File: src/rtl/sprite_line_gen.sv
// Per-line sprite pixel generator: double-buffered texel row, fractional horizontal
// scaling and mirroring, producing a registered palette index and opaque flag per pixel.
module sprite_line_gen #(
    parameter int BPP   = 2,
    parameter int SPR_W = 16,
    parameter int POS_W = 9,
    parameter int SCL_W = 4,
    parameter int FRAC  = 3
) (
    input  logic                 clk,
    input  logic                 rst_n,
    input  logic                 i_line_start,
    input  logic [POS_W-1:0]     i_pix_x,
    input  logic [POS_W-1:0]     i_pos_x,
    input  logic [SCL_W-1:0]     i_scale,
    input  logic                 i_mirror,
    input  logic                 i_enable,
    input  logic [BPP*SPR_W-1:0] i_row_data,
    input  logic                 i_row_valid,
    output logic                 o_row_ready,
    output logic [BPP-1:0]       o_col,
    output logic                 o_col_valid,
    output logic                 o_busy
);

    localparam int IDX_W = $clog2(SPR_W);
    localparam int ACC_W = IDX_W + FRAC + 1;

    typedef enum logic [1:0] {S_IDLE, S_WAIT, S_DRAW, S_DONE} state_t;

    state_t                 r_state;
    state_t                 w_state_nxt;
    logic [BPP*SPR_W-1:0]   r_shadow;
    logic [BPP*SPR_W-1:0]   r_active;
    logic                   r_shadow_full;
    logic [ACC_W-1:0]       r_acc;
    logic [ACC_W-1:0]       r_step;
    logic                   r_mirror;
    logic [POS_W-1:0]       r_pos_x;
    logic [BPP-1:0]         r_col;
    logic                   r_col_valid;

    logic [SCL_W-1:0]       w_step_raw;
    logic [ACC_W-1:0]       w_step;
    logic                   w_load;
    logic                   w_row_avail;
    logic                   w_start_ok;
    logic                   w_hit;
    logic                   w_draw;
    logic [IDX_W:0]         w_idx;
    logic                   w_in_row;
    logic [IDX_W-1:0]       w_sel;
    logic [BPP-1:0]         w_texel;

    assign w_step_raw  = ~i_scale;
    assign w_step      = ACC_W'(w_step_raw);
    assign w_load      = i_row_valid & ~r_shadow_full;
    assign w_row_avail = r_shadow_full | i_row_valid;
    assign w_start_ok  = i_enable & w_row_avail & (w_step != '0);
    assign w_hit       = (r_state == S_WAIT) && (i_pix_x == r_pos_x);

    // The accumulator never exceeds 2*SPR_W texels, so the idx MSB alone flags "past the row".
    assign w_idx    = r_acc[ACC_W-1:FRAC];
    assign w_in_row = ~w_idx[IDX_W];
    assign w_sel    = r_mirror ? w_idx[IDX_W-1:0] : ~w_idx[IDX_W-1:0];
    assign w_texel  = r_active[BPP*w_sel +: BPP];

    always_comb begin
        w_state_nxt = r_state;
        w_draw      = 1'b0;
        if (i_line_start) begin
            w_state_nxt = w_start_ok ? S_WAIT : S_IDLE;
        end else begin
            case (r_state)
                S_WAIT: begin
                    if (w_hit) begin
                        w_state_nxt = S_DRAW;
                        w_draw      = 1'b1;
                    end
                end
                S_DRAW: begin
                    if (w_in_row) w_draw = 1'b1;
                    else          w_state_nxt = S_DONE;
                end
                default: ;
            endcase
        end
    end

    always_ff @(posedge clk or negedge rst_n) begin
        if (!rst_n) r_state <= S_IDLE;
        else        r_state <= w_state_nxt;
    end

    // Row buffering: a line_start swap takes precedence over a shadow load.
    always_ff @(posedge clk or negedge rst_n) begin
        if (!rst_n) begin
            r_shadow      <= '0;
            r_active      <= '0;
            r_shadow_full <= 1'b0;
        end else if (i_line_start) begin
            if (r_shadow_full) begin
                r_active      <= r_shadow;
                r_shadow_full <= 1'b0;
            end else if (i_row_valid) begin
                r_active <= i_row_data;
            end
        end else if (w_load) begin
            r_shadow      <= i_row_data;
            r_shadow_full <= 1'b1;
        end
    end

    always_ff @(posedge clk or negedge rst_n) begin
        if (!rst_n) begin
            r_acc    <= '0;
            r_step   <= '0;
            r_mirror <= 1'b0;
            r_pos_x  <= '0;
        end else if (i_line_start) begin
            r_acc    <= '0;
            r_step   <= w_step;
            r_mirror <= i_mirror;
            r_pos_x  <= i_pos_x;
        end else if (w_hit) begin
            r_acc <= r_step;
        end else if (r_state == S_DRAW && w_in_row) begin
            r_acc <= r_acc + r_step;
        end
    end

    // Output stage: one cycle behind the pixel it describes.
    always_ff @(posedge clk or negedge rst_n) begin
        if (!rst_n) begin
            r_col       <= '0;
            r_col_valid <= 1'b0;
        end else begin
            r_col       <= w_draw ? w_texel : '0;
            r_col_valid <= w_draw && (w_texel != '0);
        end
    end

    assign o_row_ready = ~r_shadow_full;
    assign o_col       = r_col;
    assign o_col_valid = r_col_valid;
    assign o_busy      = (r_state != S_IDLE);

endmodule

File: config.mk
export PLATFORM = ihp-sg13g2
export DESIGN_NAME = sprite_line_gen
export DESIGN_NICKNAME = d
export VERILOG_FILES = /design/src/rtl/sprite_line_gen.sv
export SDC_FILE = /design/constraint.sdc
export NUM_CORES = 1
export LEC_CHECK = 0
export BUFFER_PORTS_ARGS = -buffer_cell sg13g2_buf_2
export CAP_MARGIN = 5
export CORE_ASPECT_RATIO = 1.1
export CORE_MARGIN = 20
export CORE_UTILIZATION = 50
export CTS_CLUSTER_DIAMETER = 30
export DETAILED_ROUTE_END_ITERATION = 10
export PLACE_DENSITY = 0.8
export RECOVER_POWER = 25
export SETUP_SLACK_MARGIN = 0.15
export SYNTH_ARGS = -nofsm -noshare
export SYNTH_HDL_FRONTEND = slang
export SYNTH_SLANG_ARGS = --single-unit
File: constraint.sdc
create_clock -name clk -period 1.1 [get_ports clk]
set_input_delay 0.11 -clock clk [delete_from_list [all_inputs] [get_ports clk]]
set_output_delay 0.11 -clock clk [all_outputs]
set_load 0.005 [all_outputs]
==> flow_metrics.env, run 1 <==
export IMPL_cts_max_level=4
export IMPL_ys_ff_latch=92
export IMPL_critPathKind="reg2reg"
export IMPL_slowest_stage="dfrbpq_2"
export IMPL_period_share=1.083
export IMPL_grt_overflow=0
export IMPL_rows=36
export IMPL_vias=4039
export IMPL_io_buffers=64
export IMPL_rsz0062_at_grt="yes"
export IMPL_violations="max-fanout violations, negative setup slack"
export IMPL_synthTopCellsByArea="dfrbpq_1, mux2_1, o21ai_1"
export IMPL_routabilityCongestion=0.5206
export IMPL_p_int_mw=6.767
export IMPL_cts_sinks=92
export IMPL_syn_num_nets=546
export IMPL_setup_tns_ns=-0.2994
export IMPL_ios=65
export IMPL_drt_initial_drc_count=204
export IMPL_hold_path_class="in2async"
export IMPL_period_needed_ns=1.192
export IMPL_routed_wirelength_um=16880
export IMPL_grt_pass1_wl_um=26440
export IMPL_cts_path_max_buffers=2
export IMPL_leakagePower_nw=472.6
export IMPL_synth_cell_types=32
export IMPL_start_kind="flip-flop"
export IMPL_start_util=0.5148
export IMPL_hold_slack_ns=0.06531
export IMPL_viasPerCell=6.019
export IMPL_pwr_share_comb=0.123
export IMPL_drcViolationCount=0
export IMPL_cts_tree="done"
export IMPL_drive_gt1_frac=0.1908
export IMPL_netlist_area_um2=8878
export IMPL_worst_pin_slew_ns=0.2176
export IMPL_die_x_um=167.1
export IMPL_final_common_cell="dfrbpq_1"
export IMPL_end_kind="flip-flop"
export IMPL_path_max_fanout=5
export IMPL_dpl_cell_area_um2=9756
export IMPL_path_clk_slew_ns=0.04
export IMPL_crit_chain="xnor2_1 > nand4_1 > nor4_2 > buf_2 > nor2_2 > a221oi_1 > a21oi_1"
export IMPL_syn2layout_area_growth_pct=24.79
export IMPL_dpl_cell_count=593
export IMPL_nets=729
export IMPL_vdd_drop_max_mv=45.97
export IMPL_diodes=0
export IMPL_dr_pass1_iters=4
export IMPL_power_frac_seq=0.642
export IMPL_clock_latency_ns=0.34
export IMPL_wl_per_cell_um=25.16
export IMPL_num_tap_cells=0
export IMPL_mostFrequentLayoutCells="dfrbpq_1, buf_2, mux2_1"
export IMPL_core_area_um2=17240
export IMPL_slew_limit_headroom=0.9132
export IMPL_synth_top_cell_by_area="dfrbpq_1"
export IMPL_chipHeight_um=179.8
export IMPL_fin_area_um2=11080
export IMPL_cts_root_buf="buf_4"
export IMPL_grt_max_degree=17
export IMPL_fillCellCount=822
export IMPL_hpwl_um=12780
export IMPL_numCtsBuffers=17
export IMPL_outcome="finished with violations"
export IMPL_ys_seq_area_frac=0.5077
export IMPL_avgSynthCellArea_um2=18.27
export IMPL_slowest_delay_ns=0.19
export IMPL_syn_inst=486
export IMPL_hold_viol_final=0
export IMPL_synth_top_area_frac=0.5077
export IMPL_drv_slew=0
export IMPL_yosys_warnings=1
export IMPL_setup_viol=6
export IMPL_pwr_share_clk=0.235
export IMPL_fin_skew_ns=0.006260
export IMPL_arrival_ns=1.40
export IMPL_setup_slack_ns=-0.09180
export IMPL_final_antenna_net_count=0
export IMPL_instances_no_fill=671
export IMPL_grt_pass1_vias=4172
export IMPL_clock_fmax_mhz=839.1
export IMPL_power_density_nw_per_um2=742.1
export IMPL_critical_path_required_ns=1.31
export IMPL_switchingPower_mw=1.455
export IMPL_groute_usage_overall=0.07634
export IMPL_die_area_um2=30030
export IMPL_antenna_found_initial=0
export IMPL_drv_fanout=1
export IMPL_switching_share=0.1769
export IMPL_drv_cap=0
-- metrics by stage --
stage / power, mW / setup WS, ns / util
detailed placement: 6.194 / -0.1142 / 0.5658
CTS: 8.241 / -0.08215 / 0.6379
floorplan: 5.834 / 0.02658 / -
global route: 8.527 / -0.1796 / 0.6425
global placement: 6.134 / -0.04257 / 0.5658
finish: 8.222 / -0.09180 / 0.6425
-- worst max-delay path: cells and delay by family (launching register included) --
| kind | cells | cell delay [ns] |
|---|---|---|
| simple gates | 3 | 0.37 |
| compound gates | 2 | 0.27 |
| xor+xnor | 1 | 0.09 |
| flops | 1 | 0.19 |
| buf+inv | 1 | 0.14 |
-- state kept, by name, summed over array words and instances, names as in the netlist --
signal	cells
r_active	32
r_shadow	32
r_pos_x	9
r_acc	8
r_step	4
o_col	2
r_state	2
o_col_valid	1
r_mirror	1
r_shadow_full	1
-- worst paths after layout --
| kind | from | endpoint | slack (ns) | cells after the start |
|---|---|---|---|---|
| worst max-delay path | r_pos_x[7]$_DFFE_PN0P_ | r_acc[1]$_DFFE_PN0P_ | -0.09 | 7 |
| worst min-delay path | rst_n | r_shadow[17]$_DFFE_PN0P_ | 0.07 | 1 |
| worst max register to register | r_pos_x[7]$_DFFE_PN0P_ | r_acc[1]$_DFFE_PN0P_ | -0.09 | 7 |
| worst min register to register | r_active[5]$_DFFE_PN0P_ | r_active[5]$_DFFE_PN0P_ | 0.30 | 2 |
| max in group asynchronous | rst_n | r_step[1]$_DFFE_PN0P_ | 0.56 | 3 |
| min in group clk | i_line_start | r_shadow_full$_DFFE_PN0P_ | 0.07 | 3 |
-- layout make-up --
class	instances	area (um2)	share of cell area
clock buffer	17	391.9	0.03538
clock inverter	4	21.77	0.001965
inverter	10	61.69	0.005568
multi-input combinational	348	3905	0.3524
sequential	92	4518	0.4078
timing repair buffer	200	2181	0.1969
-- what timing repair did --
| action | in CTS | in global routing |
|---|---|---|
| hold buffers | 48 | 0 |
| pin swaps | 7 | 6 |
| resized for setup | 9 | 16 |
| setup endpoints to repair | 64 | 53 |
| endpoints found under the hold margin | 65 | 0 |
| setup buffers | 2 | 7 |
-- cell families (layout without fill, tap and decap cells) --
kind of cell              after synthesis  in the layout  share of synthesized area
xor gates and xnor gates               13             13                    0.02126
AOI/OAI and AO/OA                     128            128                     0.1369
buffers and inverters                  46            231                    0.05253
and+or+nand+nor                       138            138                     0.1382
muxes                                  69             69                     0.1435
DFF                                    92             92                     0.5077
-- cells in the mapped netlist (all sizes together) --
cell type,instances
mux4,1
xnor2,10
nand3,3
nand2b,7
xor2,3
and2,44
nand4,3
nor4,1
a22oi,5
nand3b,4
nor3,7
or2,5
a21o,2
o21ai,60
nor2,12
mux2,68
inv,10
buf,36
and3,2
nand2,44
a221oi,7
dfrbpq,92
a21oi,54
nor2b,6
-- power by group through the flow --
stage / Clock, mW / Sequential (mW) / Combinational [mW]
after detailed placement: 0 / 5.32 / 0.875
after CTS: 1.98 / 5.27 / 0.991
after floorplan: 0 / 5.23 / 0.606
after global routing: 2.10 / 5.32 / 1.11
final: 1.93 / 5.28 / 1.01
after global placement: 0 / 5.30 / 0.838
-- routing by layer --
metal	vias to the layer above	routed length [um]	track usage
Metal1	2138	-	-
Metal2	1779	9278	0.2059
Metal3	122	6854	0.1114
Metal4	0	748	0.001395
Metal5	-	0	0
Note: power is estimated with default switching activity, not from simulation.
==> inputs of run 2 (changes only) <==
--- a/config.mk
+++ b/config.mk
@@ -8,7 +8,7 @@
 export BUFFER_PORTS_ARGS = -buffer_cell sg13g2_buf_2
 export CAP_MARGIN = 5
 export CORE_ASPECT_RATIO = 1.1
-export CORE_MARGIN = 20
+export CORE_MARGIN = 35
 export CORE_UTILIZATION = 50
 export CTS_CLUSTER_DIAMETER = 30
 export DETAILED_ROUTE_END_ITERATION = 10
==> run 2 against run 1 <==
Against the previous run:
- the run still ends with max-fanout violations, negative setup slack unresolved
- critical path type unchanged
- sequential share of layout area decreased by 0.84 points
- largest power group unchanged
- critical endpoint is now r_acc[2]$_DFFE_PN0P_
- cell count rose by 0.89%
- register-to-register slack worse by 0.02 ns
- clock power about the same
- flip-flop and latch count stayed put
- first-iteration DRC count is 33% higher
- total power grew 0.15%
- routed wire length grew 4.1%
- global-route usage decreased by 1.9 points
- clock-buffer cell count is the same
- worst hold slack gained 0.0061 ns
- sequential power hardly changed
==> flow_metrics.env, run 2 (synthesis gave the netlist of run 1 again) <==
export IMPL_antenna_found_initial=0
export IMPL_io_buffers=64
export IMPL_clock_latency_ns=0.34
export IMPL_reg2reg_slack_ns=-0.11
export IMPL_dpl_cell_count=595
export IMPL_fin_util=0.6554
export IMPL_chipHeight_um=209.8
export IMPL_instances_no_fill=677
export IMPL_outcome="finished with violations"
export IMPL_vdd_drop_max_mv=12.50
export IMPL_power_density_nw_per_um2=728.6
export IMPL_grt_pass1_vias=4222
export IMPL_groute_usage_overall=0.05738
export IMPL_grt_max_degree=17
export IMPL_dr_pass1_iters=4
export IMPL_wl_per_cell_um=25.96
export IMPL_cts_path_max_buffers=2
export IMPL_end_kind="flip-flop"
export IMPL_grt_busiest_layer="Metal2"
export IMPL_grt_overflow=0
export IMPL_period_share=1.103
export IMPL_ios=65
export IMPL_syn2layout_area_growth_pct=27.30
export IMPL_grtUsagemetal2=0.1521
export IMPL_die_area_um2=41330
export IMPL_arrival_ns=1.43
export IMPL_vias=4027
export IMPL_die_x_um=197.1
export IMPL_critical_path_required_ns=1.32
export IMPL_rsz0062_at_grt="yes"
export IMPL_leakagePower_nw=472.8
export IMPL_final_common_cell="dfrbpq_1"
export IMPL_grt_pass1_wl_um=27700
export IMPL_drv_slew=0
export IMPL_cts_root_buf="buf_4"
export IMPL_reg_largest_list="r_active: 32 flops, r_shadow: 32 flops, r_pos_x: 9 flops"
export IMPL_drv_cap=0
export IMPL_clock_fmax_mhz=824.2
export IMPL_mostFrequentLayoutCells="dfrbpq_1, buf_2, mux2_1"
export IMPL_cts_sinks=92
export IMPL_setup_slack_ns=-0.1134
export IMPL_drcViolationCount=0
export IMPL_metal4_usage=0.0007220
export IMPL_violations="max-fanout violations, negative setup slack"
export IMPL_cts_tree="done"
export IMPL_num_tap_cells=0
export IMPL_fin_skew_ns=0.007781
export IMPL_routed_wirelength_um=17570
export IMPL_setup_viol=13
export IMPL_drt_initial_drc_count=271
export IMPL_critPathKind="reg2reg"
export IMPL_diodes=0
export IMPL_routabilityCongestion=0.5421
export IMPL_drive_gt1_frac=0.2068
export IMPL_core_area_um2=17240
export IMPL_hold_path_class="in2async"
export IMPL_dp_slack_ns=-0.1408
export IMPL_hold_viol_final=0
export IMPL_drv_fanout=1
export IMPL_cts_max_level=4
export IMPL_hpwl_um=13520
export IMPL_numCtsBuffers=17
export IMPL_start_util=0.5148
export IMPL_slew_limit_headroom=0.9114
export IMPL_start_kind="flip-flop"
export IMPL_viasPerCell=5.948
export IMPL_final_antenna_net_count=0
export IMPL_path_max_fanout=6
export IMPL_path_clk_slew_ns=0.04
export IMPL_nets=735
export IMPL_total_power_mw=8.234
export IMPL_worst_pin_slew_ns=0.2221
export IMPL_rows=36
export IMPL_period_needed_ns=1.213
export IMPL_metal3_usage=0.08357
[run 2: changes by cell type in the layout (fill, tap and decap cells not counted), sizes merged]
cell,previous run,this run
buf,169,174
dlygate4sd3,48,49
[run 2: path summary, 6_finish.rpt]
kind / startpoint / endpoint / cells after the start
max: r_pos_x[7]$_DFFE_PN0P_ / r_acc[2]$_DFFE_PN0P_ / 9
min: rst_n / r_shadow[28]$_DFFE_PN0P_ / 1
max reg2reg: r_pos_x[7]$_DFFE_PN0P_ / r_acc[2]$_DFFE_PN0P_ / 9
min reg2reg: r_active[5]$_DFFE_PN0P_ / r_active[5]$_DFFE_PN0P_ / 2
max in group asynchronous: rst_n / r_active[16]$_DFFE_PN0P_ / 3
min in group clk: i_line_start / r_acc[4]$_DFFE_PN0P_ / 3
[run 2: layout make-up]
| type | count | area, um2 |
|---|---|---|
| fillers | 770 | 5942 |
| multi-input cells | 348 | 3934 |
| inverters | 10 | 61.69 |
| clock inverters | 4 | 21.77 |
| clock buffers | 17 | 391.9 |
| flip-flops and latches | 92 | 4514 |
| repair buffers | 206 | 2379 |
[run 2: report_power, final]
group          internal (mW)  switching, mW  total [mW]
Combinational          0.624          0.434        1.06
Clock                   1.11          0.800        1.91
Sequential              5.07          0.200        5.27
Total                   6.80           1.43        8.23
[run 2: stage by stage]
stage	setup TNS, ns	cell area [um2]	hold WS [ns]
4_1_cts	-0.8601	11130	0.01308
2_1_floorplan	0	8930	0.1838
6_report	-0.8089	11300	0.07141
3_3_place_gp	-0.3044	9836	0.2550
3_5_place_dp	-0.9515	9836	0.2580
5_1_grt	-1.527	11300	0.06010
[run 2: repair_timing]
| action | 4_1_cts | 5_1_grt |
|---|---|---|
| resized for setup | 10 | 30 |
| hold buffers | 49 | 0 |
| pin swaps | 11 | 11 |
| endpoints found under the hold margin | 72 | 0 |
| setup buffers | 6 | 6 |
| setup endpoints to repair | 65 | 56 |
[run 2: worst max-delay path: stages (launching register included)]
cell      delay [ns]
dfrbpq_1        0.19
xnor2_1         0.10
nand4_1         0.21
nor4_2          0.13
buf_2           0.13
buf_2           0.09
buf_8           0.08
o21ai_1         0.05
nand2b_1        0.06
a21oi_2         0.07
[run 2: layer usage]
metal	vias up	wire, um
Metal3	92	7099
Metal4	0	469
Metal1	2154	-
Metal2	1781	10010
Metal5	-	0
==> inputs of run 3 (changes only) <==
--- a/config.mk
+++ b/config.mk
@@ -12,7 +12,7 @@
 export CORE_UTILIZATION = 50
 export CTS_CLUSTER_DIAMETER = 30
 export DETAILED_ROUTE_END_ITERATION = 10
-export PLACE_DENSITY = 0.8
+export PLACE_DENSITY = 0.77
 export RECOVER_POWER = 25
 export SETUP_SLACK_MARGIN = 0.15
 export SYNTH_ARGS = -nofsm -noshare
==> constraint.sdc (replaced) <==
create_clock -name clk -period 1.3 [get_ports clk]
set_input_delay 0.13 -clock clk [delete_from_list [all_inputs] [get_ports clk]]
set_output_delay 0.13 -clock clk [all_outputs]
set_load 0.005 [all_outputs]
==> run 3 against run 2 <==
Against the previous run:
- the run ends with max-fanout violations unresolved
- clock-buffer cell count unchanged
- worst setup slack gained 0.24 ns
- non-clock buffer count down 19
- clock skew down 0.0021 ns
- highest routed layer unchanged
- fmax up 3.1%
- utilization decreased by 2.3 points
- die area unchanged
- worst hold slack improved by 0.089 ns
- sequential share of layout area increased by 1.5 points
- critical path depth is 1 lower
- total power down 16%
- flip-flop and latch count stayed put
==> flow_metrics.env, run 3 (synthesis gave the netlist of run 1 again) <==
export IMPL_top_layer_used="Metal4"
export IMPL_fin_util=0.6329
export IMPL_power_frac_seq=0.645
export IMPL_antenna_found_initial=0
export IMPL_reg2reg_from="r_pos_x[2]$_DFFE_PN0P_"
export IMPL_reg2reg_slack_ns=0.12
export IMPL_slowest_stage="dfrbpq_2"
export IMPL_critical_path_required_ns=1.53
export IMPL_start_kind="flip-flop"
export IMPL_period_needed_ns=1.177
export IMPL_final_common_cell="dfrbpq_1"
export IMPL_ios=65
export IMPL_critPathCapture="o_col_valid$_DFF_PN0_"
export IMPL_drive_gt1_frac=0.1915
export IMPL_grt_pass1_wl_um=27350
export IMPL_vdd_drop_max_mv=7.648
export IMPL_fillCellCount=839
export IMPL_routed_wirelength_um=17610
export IMPL_grt_overflow=0
export IMPL_r2r_cells=8
export IMPL_wl_metal3_um=7238
export IMPL_critPathKind="reg2reg"
export IMPL_drt_initial_drc_count=205
export IMPL_instances_no_fill=658
export IMPL_slew_limit_headroom=0.9031
export IMPL_clock_latency_ns=0.34
export IMPL_dr_pass1_iters=4
export IMPL_dp_slack_ns=0.06305
export IMPL_grt_max_degree=17
export IMPL_switching_share=0.1767
export IMPL_cts_path_max_buffers=2
export IMPL_pwr_share_clk=0.236
export IMPL_groute_usage_overall=0.05675
export IMPL_core_area_um2=17240
export IMPL_wl_per_cell_um=26.76
export IMPL_slowest_delay_ns=0.19
export IMPL_final_antenna_net_count=0
export IMPL_metal4_length_um=637
export IMPL_total_power_mw=6.935
export IMPL_worst_pin_slew_ns=0.2429
export IMPL_syn2layout_area_growth_pct=22.93
export IMPL_io_buffers=64
export IMPL_vias=4017
export IMPL_path_max_fanout=5
export IMPL_p_int_mw=5.709
export IMPL_crit_chain="xnor2_1 > nand4_1 > nor4_2 > buf_2 > o21ai_1 > buf_1 > a21oi_2 > or2_1"
export IMPL_multi_input_area_um2=3921
export IMPL_numCtsBuffers=17
export IMPL_power_density_nw_per_um2=635.5
export IMPL_cts_max_level=4
export IMPL_viasPerCell=6.105
export IMPL_drv_cap=0
export IMPL_hold_viol_final=0
export IMPL_die_x_um=197.1
export IMPL_dpl_cell_area_um2=9575
export IMPL_setup_viol=0
export IMPL_path_clk_slew_ns=0.04
export IMPL_violations="max-fanout violations"
export IMPL_period_share=0.9054
export IMPL_hold_path_class="in2async"
export IMPL_nets=716
export IMPL_fin_area_um2=10910
export IMPL_grt_pass1_vias=4169
export IMPL_setup_slack_ns=0.1230
export IMPL_routabilityCongestion=0.5288
export IMPL_fin_skew_ns=0.005673
export IMPL_chipHeight_um=209.8
export IMPL_clock_fmax_mhz=849.6
export IMPL_cts_root_buf="buf_4"
export IMPL_register_area_um2=4527
export IMPL_mostFrequentLayoutCells="dfrbpq_1, buf_2, mux2_1"
export IMPL_cp_startpoint="r_pos_x[2]$_DFFE_PN0P_"
export IMPL_diodes=0
export IMPL_pwr_share_comb=0.120
export IMPL_reg_largest_list="r_active: 32 flops, r_shadow: 32 flops, r_pos_x: 9 flops"
export IMPL_hpwl_um=13420
export IMPL_drv_fanout=1
export IMPL_drv_slew=0
export IMPL_cts_sinks=92
export IMPL_setup_tns_ns=0
export IMPL_num_tap_cells=0
export IMPL_leakagePower_nw=475.5
export IMPL_drcViolationCount=0
export IMPL_wl_metal2_um=9733
export IMPL_arrival_ns=1.41
export IMPL_r2r_end="o_col_valid$_DFF_PN0_"
export IMPL_end_kind="flip-flop"
export IMPL_dpl_cell_count=581
export IMPL_start_util=0.5148
export IMPL_rsz0062_at_grt="yes"
export IMPL_hold_slack_ns=0.1601
export IMPL_rows=36
export IMPL_die_area_um2=41330
export IMPL_outcome="finished with violations"
export IMPL_cts_tree="done"
export IMPL_switchingPower_mw=1.226
run 3: worst min path at each step:
stage                                    end  slack [ns]  cells after the start
floorplan              r_step[0]$_DFFE_PN0P_        0.20                      1
global placement       r_step[2]$_DFFE_PN0P_        0.28                      2
detailed placement     r_step[0]$_DFFE_PN0P_        0.28                      2
CTS                 r_active[28]$_DFFE_PN0P_        0.05                      1
global route        r_active[28]$_DFFE_PN0P_        0.14                      1
finish              r_active[29]$_DFFE_PN0P_        0.16                      1
run 3: worst max-delay path: cells and delay by family (launching register included):
| family | cells | cell delay, ns |
|---|---|---|
| and+or+nand+nor | 3 | 0.37 |
| buffers and inverters | 2 | 0.23 |
| DFF | 1 | 0.19 |
| AOI/OAI and AO/OA | 2 | 0.18 |
| xor gates and xnor gates | 1 | 0.09 |
run 3: what timing repair did:
item	in CTS	in global routing
setup buffers	4	3
endpoints found under the hold margin	54	0
resized for setup	10	20
setup endpoints to repair	8	22
pin swaps	5	13
hold buffers	49	0
run 3: cell type report:
class / count / share of cell area
Sequential cell: 92 / 0.4148
Inverter: 10 / 0.005486
Multi-Input combinational cell: 348 / 0.3593
Clock buffer: 17 / 0.03591
Timing Repair Buffer: 187 / 0.1825
Clock inverter: 4 / 0.001995
run 3: power by group through the flow:
stage	Combinational, mW	Sequential, mW	Clock (mW)
floorplan	0.510	4.42	0
global placement	0.693	4.48	0
detailed placement	0.722	4.50	0
CTS	0.819	4.46	1.68
global route	0.911	4.50	1.77
finish	0.830	4.47	1.63
run 3: routing by layer:
layer,global-route usage,vias to the layer above
Metal5,0,-
Metal2,0.1458,1799
Metal1,-,2115
Metal3,0.08696,103
Metal4,0,0
